## src/rtl/master_pkg.sv

```systemverilog
// rtl/master_pkg.sv - shared epoch constants and sequencer state encoding
package master_pkg;

  localparam int NUM_EPOCH = 256;
  localparam int EPOCH_BW  = $clog2(NUM_EPOCH);
  localparam int V_SKEW    = 3;

  typedef enum logic [2:0] {
    IDLE,
    RST_M,
    PRIME,
    RUN,
    DRAIN,
    WAIT_FIN,
    DONE
  } state_t;

endpackage

```

## src/rtl/sat_down_counter.sv

```systemverilog
// rtl/sat_down_counter.sv - loadable down counter that sticks at zero
module sat_down_counter #(
  parameter int W = 4
) (
  input  logic         clk,
  input  logic         rst,
  input  logic         load,
  input  logic [W-1:0] load_val,
  input  logic         dec,
  output logic         zero
);

  logic [W-1:0] count;

  always_ff @(posedge clk) begin
    if (rst) begin
      count <= '0;
    end else if (load) begin
      count <= load_val;
    end else if (dec && (count != '0)) begin
      count <= count - W'(1);
    end
  end

  assign zero = (count == '0);

endmodule

```

## src/rtl/master_feed_sched.sv

```systemverilog
// rtl/master_feed_sched.sv - epoch sequencer feeding master_top and its control/v_gidx SRAMs
module master_feed_sched #(
  parameter int NUM_EPOCH = master_pkg::NUM_EPOCH,
  parameter int EPOCH_BW  = master_pkg::EPOCH_BW,
  parameter int V_SKEW    = master_pkg::V_SKEW,
  parameter int PRIME_CYC = 2,
  parameter int TIMEOUT   = 1024
) (
  input  logic                clk,
  input  logic                rst,
  input  logic                start,
  input  logic [EPOCH_BW-1:0] master_epoch,
  input  logic                master_finish,
  output logic                master_rst_n,
  output logic                master_enable,
  output logic                ctrl_rd_en,
  output logic [EPOCH_BW-1:0] ctrl_rd_addr,
  output logic                vg_rd_en,
  output logic [EPOCH_BW-1:0] vg_rd_addr,
  output logic                busy,
  output logic                done,
  output logic                timeout_err
);

  import master_pkg::*;

  localparam int PW = $clog2(PRIME_CYC) + 1;
  localparam int DW = $clog2(V_SKEW) + 1;
  localparam int TW = $clog2(TIMEOUT) + 1;
  localparam logic [EPOCH_BW-1:0] LAST = EPOCH_BW'(NUM_EPOCH - 1);

  state_t state;

  logic                prime_zero, drain_zero, to_zero;
  logic                prime_load, drain_load, to_load;
  logic                in_feed, timed_out, go_done;
  logic [EPOCH_BW:0]   vg_diff;
  logic [EPOCH_BW-1:0] vg_clamp;

  // v_gidx trails the control data; the extra bit catches underflow in early epochs
  assign vg_diff  = {1'b0, master_epoch} - (EPOCH_BW + 1)'(V_SKEW);
  assign vg_clamp = vg_diff[EPOCH_BW] ? '0 : vg_diff[EPOCH_BW-1:0];

  assign prime_load = (state == RST_M);
  assign drain_load = (state == RUN) && (master_epoch == LAST);
  assign to_load    = (state == DRAIN) && drain_zero;

  // A finish during IDLE/RST_M/DONE is stale from a previous run and is not acted on
  assign in_feed   = (state == PRIME) || (state == RUN) || (state == DRAIN) || (state == WAIT_FIN);
  assign timed_out = (state == WAIT_FIN) && to_zero && !master_finish;
  assign go_done   = (in_feed && master_finish) || timed_out;

  sat_down_counter #(.W(PW)) u_prime_cnt (
    .clk      (clk),
    .rst      (rst),
    .load     (prime_load),
    .load_val (PW'(PRIME_CYC - 1)),
    .dec      (state == PRIME),
    .zero     (prime_zero)
  );

  sat_down_counter #(.W(DW)) u_drain_cnt (
    .clk      (clk),
    .rst      (rst),
    .load     (drain_load),
    .load_val (DW'(V_SKEW - 1)),
    .dec      (state == DRAIN),
    .zero     (drain_zero)
  );

  sat_down_counter #(.W(TW)) u_timeout_cnt (
    .clk      (clk),
    .rst      (rst),
    .load     (to_load),
    .load_val (TW'(TIMEOUT - 1)),
    .dec      (state == WAIT_FIN),
    .zero     (to_zero)
  );

  always_ff @(posedge clk) begin
    if (rst) begin
      state         <= IDLE;
      master_rst_n  <= 1'b0;
      master_enable <= 1'b0;
      ctrl_rd_en    <= 1'b0;
      vg_rd_en      <= 1'b0;
      ctrl_rd_addr  <= '0;
      vg_rd_addr    <= '0;
      busy          <= 1'b0;
      done          <= 1'b0;
      timeout_err   <= 1'b0;
    end else begin
      done <= 1'b0;
      if (go_done) begin
        state         <= DONE;
        done          <= 1'b1;
        master_enable <= 1'b0;
        ctrl_rd_en    <= 1'b0;
        vg_rd_en      <= 1'b0;
        busy          <= 1'b0;
        if (timed_out) begin
          timeout_err <= 1'b1;
        end
      end else begin
        case (state)
          IDLE: begin
            master_rst_n <= 1'b1;
            if (start) begin
              state         <= RST_M;
              master_rst_n  <= 1'b0;
              master_enable <= 1'b0;
              ctrl_rd_en    <= 1'b1;
              vg_rd_en      <= 1'b1;
              ctrl_rd_addr  <= '0;
              vg_rd_addr    <= '0;
              busy          <= 1'b1;
              timeout_err   <= 1'b0;
            end
          end
          RST_M: begin
            state         <= PRIME;
            master_rst_n  <= 1'b1;
            master_enable <= 1'b1;
          end
          PRIME: begin
            if (prime_zero) begin
              state        <= RUN;
              ctrl_rd_addr <= master_epoch;
              vg_rd_addr   <= vg_clamp;
            end
          end
          RUN: begin
            ctrl_rd_addr <= master_epoch;
            vg_rd_addr   <= vg_clamp;
            if (master_epoch == LAST) begin
              state <= DRAIN;
            end
          end
          DRAIN: begin
            vg_rd_addr <= vg_rd_addr + EPOCH_BW'(1);
            if (drain_zero) begin
              state <= WAIT_FIN;
            end
          end
          WAIT_FIN: begin
            state <= WAIT_FIN;
          end
          DONE: begin
            state <= IDLE;
          end
          default: begin
            state <= IDLE;
          end
        endcase
      end
    end
  end

endmodule

```

## config.mk

```make
export PLATFORM = asap7
export DESIGN_NAME = master_feed_sched
export DESIGN_NICKNAME = d
export VERILOG_FILES = /design/src/rtl/master_pkg.sv /design/src/rtl/sat_down_counter.sv /design/src/rtl/master_feed_sched.sv
export SDC_FILE = /design/constraint.sdc
export NUM_CORES = 1
export LEC_CHECK = 0
export ABC_AREA = 1
export BUFFER_PORTS_ARGS = -buffer_cell BUFx2_ASAP7_75t_R
export CORE_UTILIZATION = 50
export CORNER = TC
export CTS_BUF_LIST = BUFx4_ASAP7_75t_R
export DETAILED_ROUTE_END_ITERATION = 10
export GPL_ROUTABILITY_DRIVEN = 1
export GPL_TIMING_DRIVEN = 0
export PLACE_DENSITY = 0.67
export SLEW_MARGIN = 20
export SYNTH_ARGS = -nofsm -noshare
export SYNTH_HDL_FRONTEND = slang
export SYNTH_SLANG_ARGS = --single-unit
```

## constraint.sdc

```tcl
# times in ps, capacitances in fF
create_clock -name clk -period 354 [get_ports clk]
set_input_delay 17.7 -clock clk [delete_from_list [all_inputs] [get_ports clk]]
set_output_delay 17.7 -clock clk [all_outputs]
set_load 0.5 [all_outputs]
```

* Word-level counts from Yosys, hierarchy flattened *
Cells that the tools add are included.

cells by class
  bitwise operators = 1
  multiply operators = 0
  add/subtract/negate cells = 5
  div/mod/pow operators = 0
  equality and inequality tests = 15
  $lt $le $gt $ge = 0
  reduce and logical (&&, ||, !) cells = 40
  shift-type cells = 0
  mux-type cells = 26

operator list
  kind                                                                  number
  8-bit two-way mux                                                     4
  8-bit case mux with 4 select lines                                    1
  8-bit case mux with 3 select lines                                    1
  10-bit two-way mux                                                    2
  3-bit case mux with 6 select lines                                    1
  4-bit AND reduction                                                   4
  3-bit two-way mux                                                     5
  2-bit nonzero test                                                    7
  11-bit zero test                                                      1
  11-bit nonzero test                                                   1
  11-bit by 1-bit subtractor with 11-bit output, second input constant  1
  3-bit inequality test, second input constant                          3
  8-bit by 2-bit subtractor with 9-bit output, second input constant    1
  8-bit by 1-bit adder with 8-bit output, second input constant         1
  8-bit == test, second input constant                                  1
  1-bit logical AND                                                     8
  1-bit two-way mux                                                     8
  2-bit inequality test, second input constant                          4
  2-bit OR reduction                                                    4
  3-bit by 2-bit == test with 1-bit output, second input constant       2
  3-bit == test, second input constant                                  2
  3-bit zero test                                                       2
  2-bit AND reduction                                                   3
  3-bit nonzero test                                                    2
  other kinds (13)                                                      18

word-level totals
  ROM bits = 0
  output and inout bits = 23
  latch bits = 0
  word-level logic and storage cells = 102
  memories kept = 0
  input port bits = 12
  bits in registers = 40
  memory bits (writable) = 0

* Depth between registers and ports, before layout *
Gate-level depths: netlist of run 1.

  depth in word-level cells = 8
  mapped depth = 9
  mapped depth without buffers = 8

* Modules after synthesis *
Synthesis of run 1 repeated with hierarchy kept, for this count alone.

unflattened totals
  cells, all modules = 406
  area total of the unflattened synthesis = 48.435 µm²

modules (own cells, without submodules)
  module                            sequential area each (µm²)  instances  cells each  area an instance (µm²)
  master_feed_sched                 6.998                       1          252         30.385
  sat_down_counter (u_timeout_cnt)  3.208                       1          110         13.122
  sat_down_counter (u_drain_cnt)    0.875                       1          27          3.062
  sat_down_counter (u_prime_cnt)    0.583                       1          17          1.866

* Worst setup path before layout of run 1 *
OpenSTA, ideal clock, no wires.

  path type = reg2reg
  from = register state[1]
  to = register vg_rd_addr[4]
  arrival time = 244.2 ps
  path slack = 89.5 ps
  required time = 333.6 ps
  stages on the path, launching flop included = 9
  path buffers = 1
  clock period less this slack = 264.5 ps
  setup time = 20.4 ps
  cells stage by stage = DFFHQNx1 > BUFx12f > INVx5 > OR3x2 > NOR2x2 > AOI21x1 > NAND2x2 > NOR2x1 > NOR2x2

between the ends
  longest elaborated chain between the ends = 8
  elaborated cells on any way between the ends = 18
  classes of those cells = 6 x eq/ne; 1 x mux; 1 x bitwise; 10 x reduce/logical

RTL lines
  what                                      line                                               source
  start: declaration                        master_feed_sched.sv:32                            state_t state;
  start signal: assignment                  master_feed_sched.sv:82                            state <= IDLE;
  start signal: assignment                  master_feed_sched.sv:95                            state <= DONE;
  start signal: assignment                  master_feed_sched.sv:109                           state <= RST_M;
  3-bit by 2-bit == test with 1-bit output  master_feed_sched.sv:49, master_feed_sched.sv:105
  1-bit logical OR (3 in series)            master_feed_sched.sv:49                            assign in_feed = (state == PRIME) || (state == RUN) || (state == DRAIN) || (state == WAIT_FIN);
  1-bit logical AND                         master_feed_sched.sv:51                            assign go_done = (in_feed && master_finish) || timed_out;
  1-bit logical OR                          master_feed_sched.sv:51
  1-bit inverter (no source line)           n/a
  4-bit AND reduction (no source line)      n/a
  end signal: assignment                    master_feed_sched.sv:129                           vg_rd_addr <= vg_clamp;
  end signal: assignment                    master_feed_sched.sv:134                           vg_rd_addr <= vg_clamp;
  end signal: assignment                    master_feed_sched.sv:140                           vg_rd_addr <= vg_rd_addr + EPOCH_BW'(1);
  end: declaration                          master_feed_sched.sv:19                            output logic [EPOCH_BW-1:0] vg_rd_addr,

Parallel ways exist; a longest one is shown, timed or not.
A chain may end at the register's enable or synchronous reset.

* Worst setup path in the final report of run 1 *
  from = register u_timeout_cnt.count[0]
  to = register vg_rd_addr[4]

between the ends
  longest elaborated chain between the ends = 6

RTL lines
  what                                  line                     source
  start: declaration                    sat_down_counter.sv:13   logic [W-1:0] count;
  start signal: assignment              sat_down_counter.sv:19   count <= load_val;
  start signal: assignment              sat_down_counter.sv:21   count <= count - W'(1);
  11-bit zero test                      sat_down_counter.sv:25   assign zero = (count == '0);
  1-bit logical AND (2 in series)       master_feed_sched.sv:50  assign timed_out = (state == WAIT_FIN) && to_zero && !master_finish;
  1-bit logical OR                      master_feed_sched.sv:51
  1-bit inverter (no source line)       n/a
  4-bit AND reduction (no source line)  n/a

No other way between the ends.

==> impl_metrics.env, run 1 <==
export IMPL_crit_fanout=7
export IMPL_total_power_w=0.000817
export IMPL_worst_ep_required_time_ps=407
export IMPL_routed_top_layer="M5"
export IMPL_pre_cts_ws_ps=71.9
export IMPL_vdd_drop_max_uv=4920
export IMPL_syn_avg_cell_area_um2=0.119
export IMPL_worstSetupPathType="flip-flop to flip-flop"
export IMPL_rsz0062_at_grt="no"
export IMPL_dr_wl_m4_um=34
export IMPL_finalCriticalPeriod_ps=285
export IMPL_drc=0
export IMPL_regArea_um2=11.7
export IMPL_layoutNonFillerInstCount=450
export IMPL_die_h_um=11.0
export IMPL_relSlewSlack_pct=73.3
export IMPL_wl_m3_um=333
export IMPL_synth_distinct_cells=30
export IMPL_port_buffers=32
export IMPL_ys_seq_area_share_pct=28.8
export IMPL_clock_sinks=40
export IMPL_finalSetupViolCount=0
export IMPL_maxCapViolCount=0
export IMPL_finalHoldViolations=0
export IMPL_power_density_nw_per_um2=17900
export IMPL_ys_top_cells_by_area="DFFHQNx1 29%, NAND2x1 9.7%, AOI21x1 8.9%"
export IMPL_drtPass1Iterations=4
export IMPL_grt_pass1_wl_um=1120
export IMPL_core_area_um2=79.9
export IMPL_drt_iter0_drc=35
export IMPL_status="completed"
export IMPL_skew_ps=3.99
export IMPL_synth_area_leader_cell="DFFHQNx1"
export IMPL_fin_setup_tns_ps=0
export IMPL_clockBufferDepth=2
export IMPL_path_clk_slew_ps=25
export IMPL_htree_num_levels=2
export IMPL_yosys_area_top_type_share_pct=28.8
export IMPL_die_w_um=11.0
export IMPL_holdWs_ps=2.60
export IMPL_synthesis_nets=354
export IMPL_grt_max_degree=13
export IMPL_gp_congestion=0.567
export IMPL_cp_start_kind="flip-flop"
export IMPL_ys_warn_count=1
export IMPL_n_fill_cell=466
export IMPL_numCtsBuffers=5
export IMPL_wl_per_cell_um=1.46
export IMPL_drive_above_1_share_pct=28.4
export IMPL_path_cells="NAND2x2, NOR2x2, NAND2x2, NOR2x2, AOI21x1, NAND2x2, NOR2x1, NOR2x2"
export IMPL_nets=395
export IMPL_multi_input_area_um2=25.0
export IMPL_dp_cells=440
export IMPL_period_share_pct=80.5
export IMPL_wl_m2_um=277
export IMPL_overflow=0
export IMPL_dieArea_um2=121
export IMPL_cts_tree="built"
export IMPL_cts_resized_gates=0
export IMPL_num_vias=2735
export IMPL_drv_slew=0
export IMPL_critPathSlowestCell="DFFHQNx1"
export IMPL_root_buffer="BUFx4"
export IMPL_track_usage_pct=6.97
export IMPL_drt_wl_total_um=659
export IMPL_num_rows=33
export IMPL_fin_ws_ps=69.0
export IMPL_clk_latency_ps=57
export IMPL_syn_inst=342
export IMPL_grt_pass1_vias=2624
export IMPL_synth_seq_cells=40
export IMPL_synth_cell_area_um2=40.6
export IMPL_worstPathArrival_ps=338
export IMPL_p_leak_nw=40.0
export IMPL_tightest_slew_ps=85.5
export IMPL_ant_nets=0
export IMPL_worstSetupEndpointType="flip-flop"
export IMPL_dp_hpwl_um=530
export IMPL_n_antenna_cell=0
export IMPL_critical_path_max_stage_delay_ps=74
export IMPL_fmax_mhz=3510
export IMPL_syn2layout_area_growth_pct=12.5
export IMPL_min_path_type="input pin to flip-flop"
export IMPL_ioPinCount=35
export IMPL_start_util_pct=50.8
export IMPL_routed_via_density=6.08
==> final timing paths <==
check / from / to / slack (ps) / cells past startpoint
min reg2reg: u_drain_cnt.count[2] / u_drain_cnt.count[2] / 62 / 2
max: u_timeout_cnt.count[0] / vg_rd_addr[4] / 69 / 8
min: rst / u_drain_cnt.count[1] / 3 / 3
max reg2reg: u_timeout_cnt.count[0] / vg_rd_addr[4] / 69 / 8
==> cell families after synthesis <==
logic type | after synthesis | share of synthesized area (%)
flops | 40 | 28.8
simple gates | 146 | 35.7
xor+xnor | 8 | 3.16
compound gates | 83 | 22.8
buf+inv | 65 | 9.60
==> report_power, final <==
part | internal, W | leakage, nW | switching, W
registers | 0.000197 | 8.87 | 0.0000292
logic | 0.000199 | 30.4 | 0.000319
clock network | 0.0000278 | 0.750 | 0.0000456
==> cell usage after synthesis (all sizes together) <==
cell	instances
INV	51
NAND2	50
NOR2	45
DFFHQN	40
AOI21	31
OAI21	26
OR3	15
AND3	14
BUF	14
AO21	13
OA21	9
AND2	8
NAND3	6
XOR2	5
NOR3	3
OR4	3
XNOR2	3
AND4	2
OA211	2
AOI211	1
AOI22	1
==> placed cells by master, fill, tap and decap left out, types with 11 or more instances in the layout <==
master and instances:
AND3x1 13, AO21x1 13, AOI21x1 31, BUFx2 42, DFFHQNx1 40, INVx1 43, NAND2x1 45, NOR2x1 34
NOR2x2 11, OAI21x1 26, OR3x1 14
==> cell type report <==
cell class	instances	area share (%)
tap	66	4.22
inverter	51	5.33
multi-input combinational	237	54.8
clock inverter	3	0.383
timing repair buffer	34	5.43
buffer	14	3.19
clock buffer	5	1.12
sequential	40	25.6
==> stage by stage <==
stage,instance area [µm²],util [%]
final,45.7,57.2
after global routing,45.7,57.2
after CTS,45.7,57.2
after detailed placement,44.8,56.1
after global placement,44.8,56.1
after floorplan,40.6,-
==> sequential cells by signal, indices dropped and copies added (netlist names) <==
signal / flops
u_timeout_cnt.count: 11
ctrl_rd_addr: 8
vg_rd_addr: 8
state: 3
u_drain_cnt.count: 3
u_prime_cnt.count: 2
busy: 1
done: 1
master_enable: 1
master_rst_n: 1
timeout_err: 1
==> critical path: cells and delay by family, from the launching register on <==
kind | cells | cell delay [ps]
simple gates | 7 | 166
compound gates | 1 | 36
flops | 1 | 74
==> metal layers <==
metal | GRT usage (%) | vias up
M7 | 0 | -
M6 | 0 | 0
M5 | 1.65 | 0
M4 | 2.41 | 22
M3 | 14.4 | 69
M2 | 15.2 | 1467
M1 | - | 1177
==> what timing repair did <==
action / 4_1_cts / 5_1_grt
endpoints found under the setup margin: 0 / 0
hold buffers: 2 / 0
endpoints found under the hold margin: 4 / 0
setup buffers: 0 / 0
No activity file was read; power rests on OpenSTA's default activity.
==> run 2, diff against run 1 <==
--- a/config.mk
+++ b/config.mk
@@ -13,7 +13,7 @@
 export DETAILED_ROUTE_END_ITERATION = 10
 export GPL_ROUTABILITY_DRIVEN = 1
 export GPL_TIMING_DRIVEN = 0
-export PLACE_DENSITY = 0.67
+export PLACE_DENSITY = 0.7
 export SLEW_MARGIN = 20
 export SYNTH_ARGS = -nofsm -noshare
 export SYNTH_HDL_FRONTEND = slang
==> constraint.sdc (replaced) <==
# times in ps, capacitances in fF
create_clock -name clk -period 255 [get_ports clk]
set_input_delay 12.75 -clock clk [delete_from_list [all_inputs] [get_ports clk]]
set_output_delay 12.75 -clock clk [all_outputs]
set_load 0.5 [all_outputs]
==> impl_metrics.env, run 2 (same netlist as run 1, synthesis figures left out) <==
export IMPL_status="complete, but fails checks"
export IMPL_violations="negative setup slack"
export IMPL_track_usage_pct=7.51
export IMPL_rsz0062_at_grt="yes"
export IMPL_reg2reg_depth=8
export IMPL_num_rows=33
export IMPL_fin_ws_ps=-2.53
export IMPL_reg_largest_list="u_timeout_cnt.count x11, ctrl_rd_addr x8, vg_rd_addr x8"
export IMPL_drtPass1Iterations=4
export IMPL_layoutNonFillerInstCount=491
export IMPL_mostFrequentLayoutCells="45 x BUFx2, 40 x INVx1, 40 x NAND2x1, 40 x DFFHQNx1"
export IMPL_path_clk_slew_ps=25
export IMPL_ioPinCount=35
export IMPL_placed_area_um2=44.9
export IMPL_total_power_w=0.00131
export IMPL_htree_num_levels=2
export IMPL_wl_per_cell_um=1.50
export IMPL_nets=436
export IMPL_p_leak_nw=49.0
export IMPL_syn2layout_area_growth_pct=25.0
export IMPL_critical_path_startpoint="state[1]"
export IMPL_root_buffer="BUFx4"
export IMPL_ant_nets=0
export IMPL_n_antenna_cell=0
export IMPL_core_area_um2=79.9
export IMPL_cp_start_kind="flip-flop"
export IMPL_overflow=0
export IMPL_skew_ps=3.33
export IMPL_clk_latency_ps=57
export IMPL_finalHoldViolations=0
export IMPL_clockBufferDepth=2
export IMPL_vdd_drop_max_uv=8060
export IMPL_grt_max_degree=13
export IMPL_dp_hpwl_um=540
export IMPL_critPathCapture="ctrl_rd_addr[3]"
export IMPL_worstPathArrival_ps=302
export IMPL_power_density_nw_per_um2=25800
export IMPL_largest_reg_flops=11
export IMPL_die_h_um=11.0
export IMPL_final_util_pct=63.5
export IMPL_r2r_end="ctrl_rd_addr[3]"
export IMPL_finalCriticalPeriod_ps=258
export IMPL_worstSetupEndpointType="flip-flop"
export IMPL_gp_congestion=0.551
export IMPL_num_vias=3012
export IMPL_worstSetupPathType="flip-flop to flip-flop"
export IMPL_relSlewSlack_pct=76.4
export IMPL_layout_cells_most_common="BUFx2"
export IMPL_port_buffers=32
export IMPL_worst_ep_required_time_ps=299
export IMPL_regMostFlops="u_timeout_cnt.count"
export IMPL_fmax_mhz=3880
export IMPL_stdcell_area_um2=50.7
export IMPL_dieArea_um2=121
export IMPL_cts_tree="built"
export IMPL_drt_wl_total_um=736
export IMPL_rr_startpoint="state[1]"
export IMPL_drc=0
export IMPL_die_w_um=11.0
export IMPL_dp_cells=440
export IMPL_maxCapViolCount=0
export IMPL_grt_pass1_vias=2826
export IMPL_start_util_pct=50.8
export IMPL_drt_iter0_drc=45
export IMPL_routed_via_density=6.13
export IMPL_crit_fanout=10
export IMPL_period_share_pct=101
export IMPL_numCtsBuffers=5
export IMPL_drv_slew=0
export IMPL_grt_pass1_wl_um=1200
export IMPL_clock_sinks=40
export IMPL_rrSetupSlack_ps=-3
export IMPL_tightest_slew_ps=75.5
export IMPL_min_path_type="input pin to flip-flop"
export IMPL_drive_above_1_share_pct=38.6
export IMPL_finalSetupViolCount=3
## run 2: cell types whose count changed in the layout (fill, tap and decap cells not counted), moves of 2 or more
cell     delta
INVx1       -3
AND3x4      +4
NAND2x1     -5
BUFx2       +3
AND3x1      -3
NOR2x1      -2
NOR2x2      +3
BUFx3      +30
NAND2x2     +5
INVx3       +3
BUFx6f      +7
## run 2: worst min-delay path by stage
stage | from | slack, ps | depth (start not counted) | end
final | master_epoch[5] | 2 | 4 | ctrl_rd_addr[5]
after CTS | master_epoch[3] | 0.4 | 4 | ctrl_rd_addr[3]
after detailed placement | rst | 46 | 2 | ctrl_rd_addr[7]
after global routing | master_epoch[4] | 2 | 4 | ctrl_rd_addr[4]
after floorplan | master_epoch[1] | 37 | 3 | ctrl_rd_addr[1]
after global placement | rst | 46 | 2 | ctrl_rd_addr[7]
## run 2: power breakdown
| part | internal [W] | switching, W | leakage [nW] |
|---|---|---|---|
| registers | 0.000273 | 0.0000330 | 8.87 |
| logic | 0.000391 | 0.000500 | 39.3 |
| clock network | 0.0000451 | 0.0000640 | 0.844 |
## run 2: metrics by stage
step / hold slack [ps] / setup TNS, ps / setup WS (ps)
5_1_grt: 1.97 / -124 / -11.6
3_5_place_dp: 46.2 / -414 / -27.1
4_1_cts: 0.362 / -31.4 / -5.62
6_report: 2.50 / -3.84 / -2.53
3_3_place_gp: 46.2 / -388 / -25.9
2_1_floorplan: 36.5 / -27.0 / -6.83
## run 2: per-layer routing
layer / track usage, % / vias to the layer above / routed length [µm] / share of wire (%)
M2: 16.6 / 1623 / 291 / 40
M3: 15.4 / 110 / 378 / 51
M4: 2.54 / 19 / 52 / 7.1
M1: - / 1260 / - / -
M6: 0 / 0 / 0 / 0
M5: 1.75 / 0 / 13 / 1.8
M7: 0 / - / 0 / 0
## run 2: timing repair
action	4_1_cts	5_1_grt
setup buffers	15	21
hold buffers	5	1
endpoints found under the hold margin	5	1
gates resized for setup	16	9
gates cloned	0	1
setup endpoints to repair	26	26
pin swaps	11	25
## run 2: critical path: stages, from the launching register on
cell      delay, ps
DFFHQNx1         57
BUFx12           30
NOR2x2           16
AND3x4           29
NOR2x1           17
NAND2x2          19
BUFx6f           28
OR3x1            33
AOI21x1          13
## run 2: layout make-up
cell class                      count  area [µm²]
Multi-Input combinational cell    238        26.1
Inverter                           51        2.51
Timing Repair Buffer               74        6.15
Sequential cell                    40        11.7
Fill cell                         461        29.2
Clock inverter                      2       0.131
Clock buffer                        6       0.612
Tap cell                           66        1.92
Buffer                             14        1.62
==> run 3, diff against run 2 <==
--- a/config.mk
+++ b/config.mk
@@ -7,14 +7,17 @@
 export LEC_CHECK = 0
 export ABC_AREA = 1
 export BUFFER_PORTS_ARGS = -buffer_cell BUFx2_ASAP7_75t_R
+export CAP_MARGIN = 10
 export CORE_UTILIZATION = 50
 export CORNER = TC
 export CTS_BUF_LIST = BUFx4_ASAP7_75t_R
 export DETAILED_ROUTE_END_ITERATION = 10
 export GPL_ROUTABILITY_DRIVEN = 1
 export GPL_TIMING_DRIVEN = 0
-export PLACE_DENSITY = 0.7
+export PLACE_DENSITY = 0.69
 export SLEW_MARGIN = 20
 export SYNTH_ARGS = -nofsm -noshare
 export SYNTH_HDL_FRONTEND = slang
+export SYNTH_HIERARCHICAL = 1
+export SYNTH_MINIMUM_KEEP_SIZE = 0
 export SYNTH_SLANG_ARGS = --single-unit
==> impl_metrics.env, run 3 <==
export IMPL_status="complete, but fails checks"
export IMPL_violations="negative setup slack"
export IMPL_drtPass1Iterations=2
export IMPL_layout_cells_most_common="INVx1"
export IMPL_drc=0
export IMPL_ys_seq_area_share_pct=24.1
export IMPL_yosys_most_used_dff="DFFHQNx1"
export IMPL_reg_largest_list="u_timeout_cnt/count x11, ctrl_rd_addr x8, vg_rd_addr x8"
export IMPL_async_flop_share_pct=0
export IMPL_syn_avg_cell_area_um2=0.119
export IMPL_track_usage_pct=8.08
export IMPL_fmax_mhz=3450
export IMPL_grt_max_degree=12
export IMPL_clk_latency_ps=57
export IMPL_n_antenna_cell=0
export IMPL_drt_iter0_drc=26
export IMPL_overflow=0
export IMPL_drt_wl_total_um=875
export IMPL_skew_ps=3.98
export IMPL_total_power_w=0.00162
export IMPL_htree_num_levels=2
export IMPL_clock_sinks=40
export IMPL_syn2layout_area_growth_pct=26.1
export IMPL_finalSetupViolCount=25
export IMPL_mostFrequentLayoutCells="55 x INVx1, 44 x NOR2x1, 40 x BUFx2, 40 x DFFHQNx1, 39 x OAI21x1"
export IMPL_numCtsBuffers=5
export IMPL_core_area_um2=95.0
export IMPL_start_util_pct=51.0
export IMPL_ys_top_cells_by_area="DFFHQNx1 24%, OAI21x1 9.4%, NOR2x1 8.5%"
export IMPL_cp_start_kind="flip-flop"
export IMPL_cp_common_cell="NOR2x2"
export IMPL_ant_nets=0
export IMPL_tightest_slew_ps=70.7
export IMPL_holdPathStages=3
export IMPL_synth_distinct_cells=32
export IMPL_worstSetupEndpointType="flip-flop"
export IMPL_path_cells="NAND2x1, NOR2x2, NAND3x1, INVx2, INVx2, NOR3x1, NOR2x2, NAND2x2, NOR2x2, OAI21x1, NOR2x2"
export IMPL_port_buffers=33
export IMPL_ys_warn_count=35
export IMPL_maxCapViolCount=0
export IMPL_grt_pass1_wl_um=1470
export IMPL_largest_reg_flops=11
export IMPL_gp_congestion=0.520
export IMPL_root_buffer="BUFx4"
export IMPL_crit_fanout=6
export IMPL_cts_tree="built"
export IMPL_rsz0062_at_grt="yes"
export IMPL_critical_path_max_stage_delay_ps=64
export IMPL_die_h_um=11.8
export IMPL_path_depth=11
export IMPL_drive_above_1_share_pct=38.5
export IMPL_min_path_type="input pin to flip-flop"
export IMPL_critical_path_top_delay_family="simple AND/OR/NAND/NOR gates"
export IMPL_rrSetupSlack_ps=-35
export IMPL_worst_ep_required_time_ps=300
export IMPL_p_leak_nw=56.4
export IMPL_grt_pass1_vias=3334
export IMPL_syn_inst=406
export IMPL_fin_setup_tns_ps=-565
export IMPL_die_w_um=11.8
export IMPL_synth_area_leader_cell="DFFHQNx1"
export IMPL_worstSetupPathType="flip-flop to flip-flop"
export IMPL_period_share_pct=114
export IMPL_path_clk_slew_ps=25
export IMPL_drv_slew=0
export IMPL_critPathSlowestCell="DFFHQNx1"
export IMPL_wl_per_cell_um=1.51
export IMPL_yosys_area_top_type_share_pct=24.1
export IMPL_finalCriticalPeriod_ps=290
export IMPL_fin_ws_ps=-34.5
export IMPL_synth_cell_area_um2=48.4
export IMPL_ys_top_cells_by_count="58 x INVx1, 47 x NOR2x1, 40 x DFFHQNx1, 40 x NAND2x1, 39 x OAI21x1"
export IMPL_vdd_drop_max_uv=7520
export IMPL_reg2reg_depth=11
export IMPL_power_density_nw_per_um2=26600
export IMPL_routed_via_density=5.84
export IMPL_synth_seq_cells=40
export IMPL_clockBufferDepth=2
export IMPL_worstPathArrival_ps=334
export IMPL_num_vias=3391
export IMPL_synth_most_common_cell="INVx1"
export IMPL_relSlewSlack_pct=77.9
export IMPL_dp_hpwl_um=648
export IMPL_finalHoldViolations=0
export IMPL_num_rows=36
export IMPL_dieArea_um2=140
export IMPL_cp_num_buf_inv=2
export IMPL_ioPinCount=35
export IMPL_nets=521
export IMPL_regMostFlops="u_timeout_cnt/count"
run 3: repair_timing:
action | in CTS | in global routing
resized for setup | 17 | 13
pin swaps | 23 | 22
hold buffers | 2 | 0
setup buffers | 31 | 15
endpoints found under the hold margin | 6 | 0
gates cloned | 1 | 1
endpoints found under the setup margin | 36 | 34
run 3: final cells by class:
| cell class | instances | area [µm²] |
|---|---|---|
| buffer | 13 | 2.11 |
| clock buffer | 6 | 0.612 |
| clock inverter | 1 | 0.0583 |
| fill | 536 | 33.9 |
| inverter | 65 | 3.25 |
| multi-input combinational | 286 | 33.1 |
| sequential | 40 | 11.7 |
| tap | 72 | 2.10 |
| tie | 16 | 0.700 |
| timing repair buffer | 82 | 7.46 |
run 3: cells by family (layout without fill, tap and decap cells):
group	after synthesis	in the layout	share of synthesized area, %
XOR/XNOR	7	7	2.32
flip-flops	40	40	24.1
buffers and inverters	78	167	10.3
other	2	16	0.181
AND/OR/NAND/NOR	174	174	38.7
AO/OA/AOI/OAI	105	105	24.4
run 3: final timing paths:
kind	startpoint	to
max	u_timeout_cnt/count[6]	vg_rd_addr[2]
min	rst	u_prime_cnt/count[1]
max reg2reg	u_timeout_cnt/count[6]	vg_rd_addr[2]
min reg2reg	master_rst_n	master_rst_n
run 3: where the power goes:
group	switching (W)	internal (W)
registers	0.0000404	0.000280
clock network	0.0000620	0.0000436
logic	0.000673	0.000526
total	0.000775	0.000850
run 3: routing by layer:
metal	share of wire [%]	GRT usage [%]	vias to the layer above	wire, µm
M1	-	-	1468	-
M3	53	17.9	86	466
M2	39	17.3	1812	341
M7	0	0	-	0
M4	4.3	1.66	25	38
M5	3.2	2.11	0	28
M6	0	0	0	0
run 3: worst min-delay path: cells and delay by family:
kind | cells | cell delay (ps)
AO/OA/AOI/OAI | 1 | 14
buffers and inverters | 2 | 48
run 3: per-stage QoR:
stage / area [µm²] / std cells / util [%] / setup WS (ps) / hold WS (ps)
after floorplan: 49.9 / 420 / - / -53.7 / 7.46
after global placement: 54.4 / 525 / 57.3 / -78.9 / 52.3
after detailed placement: 54.4 / 525 / 57.3 / -83.9 / 53.8
after CTS: 59.0 / 566 / 62.1 / -44.5 / 5.08
after global routing: 61.1 / 581 / 64.3 / -45.7 / 5.07
final: 61.1 / 581 / 64.3 / -34.5 / 2.71
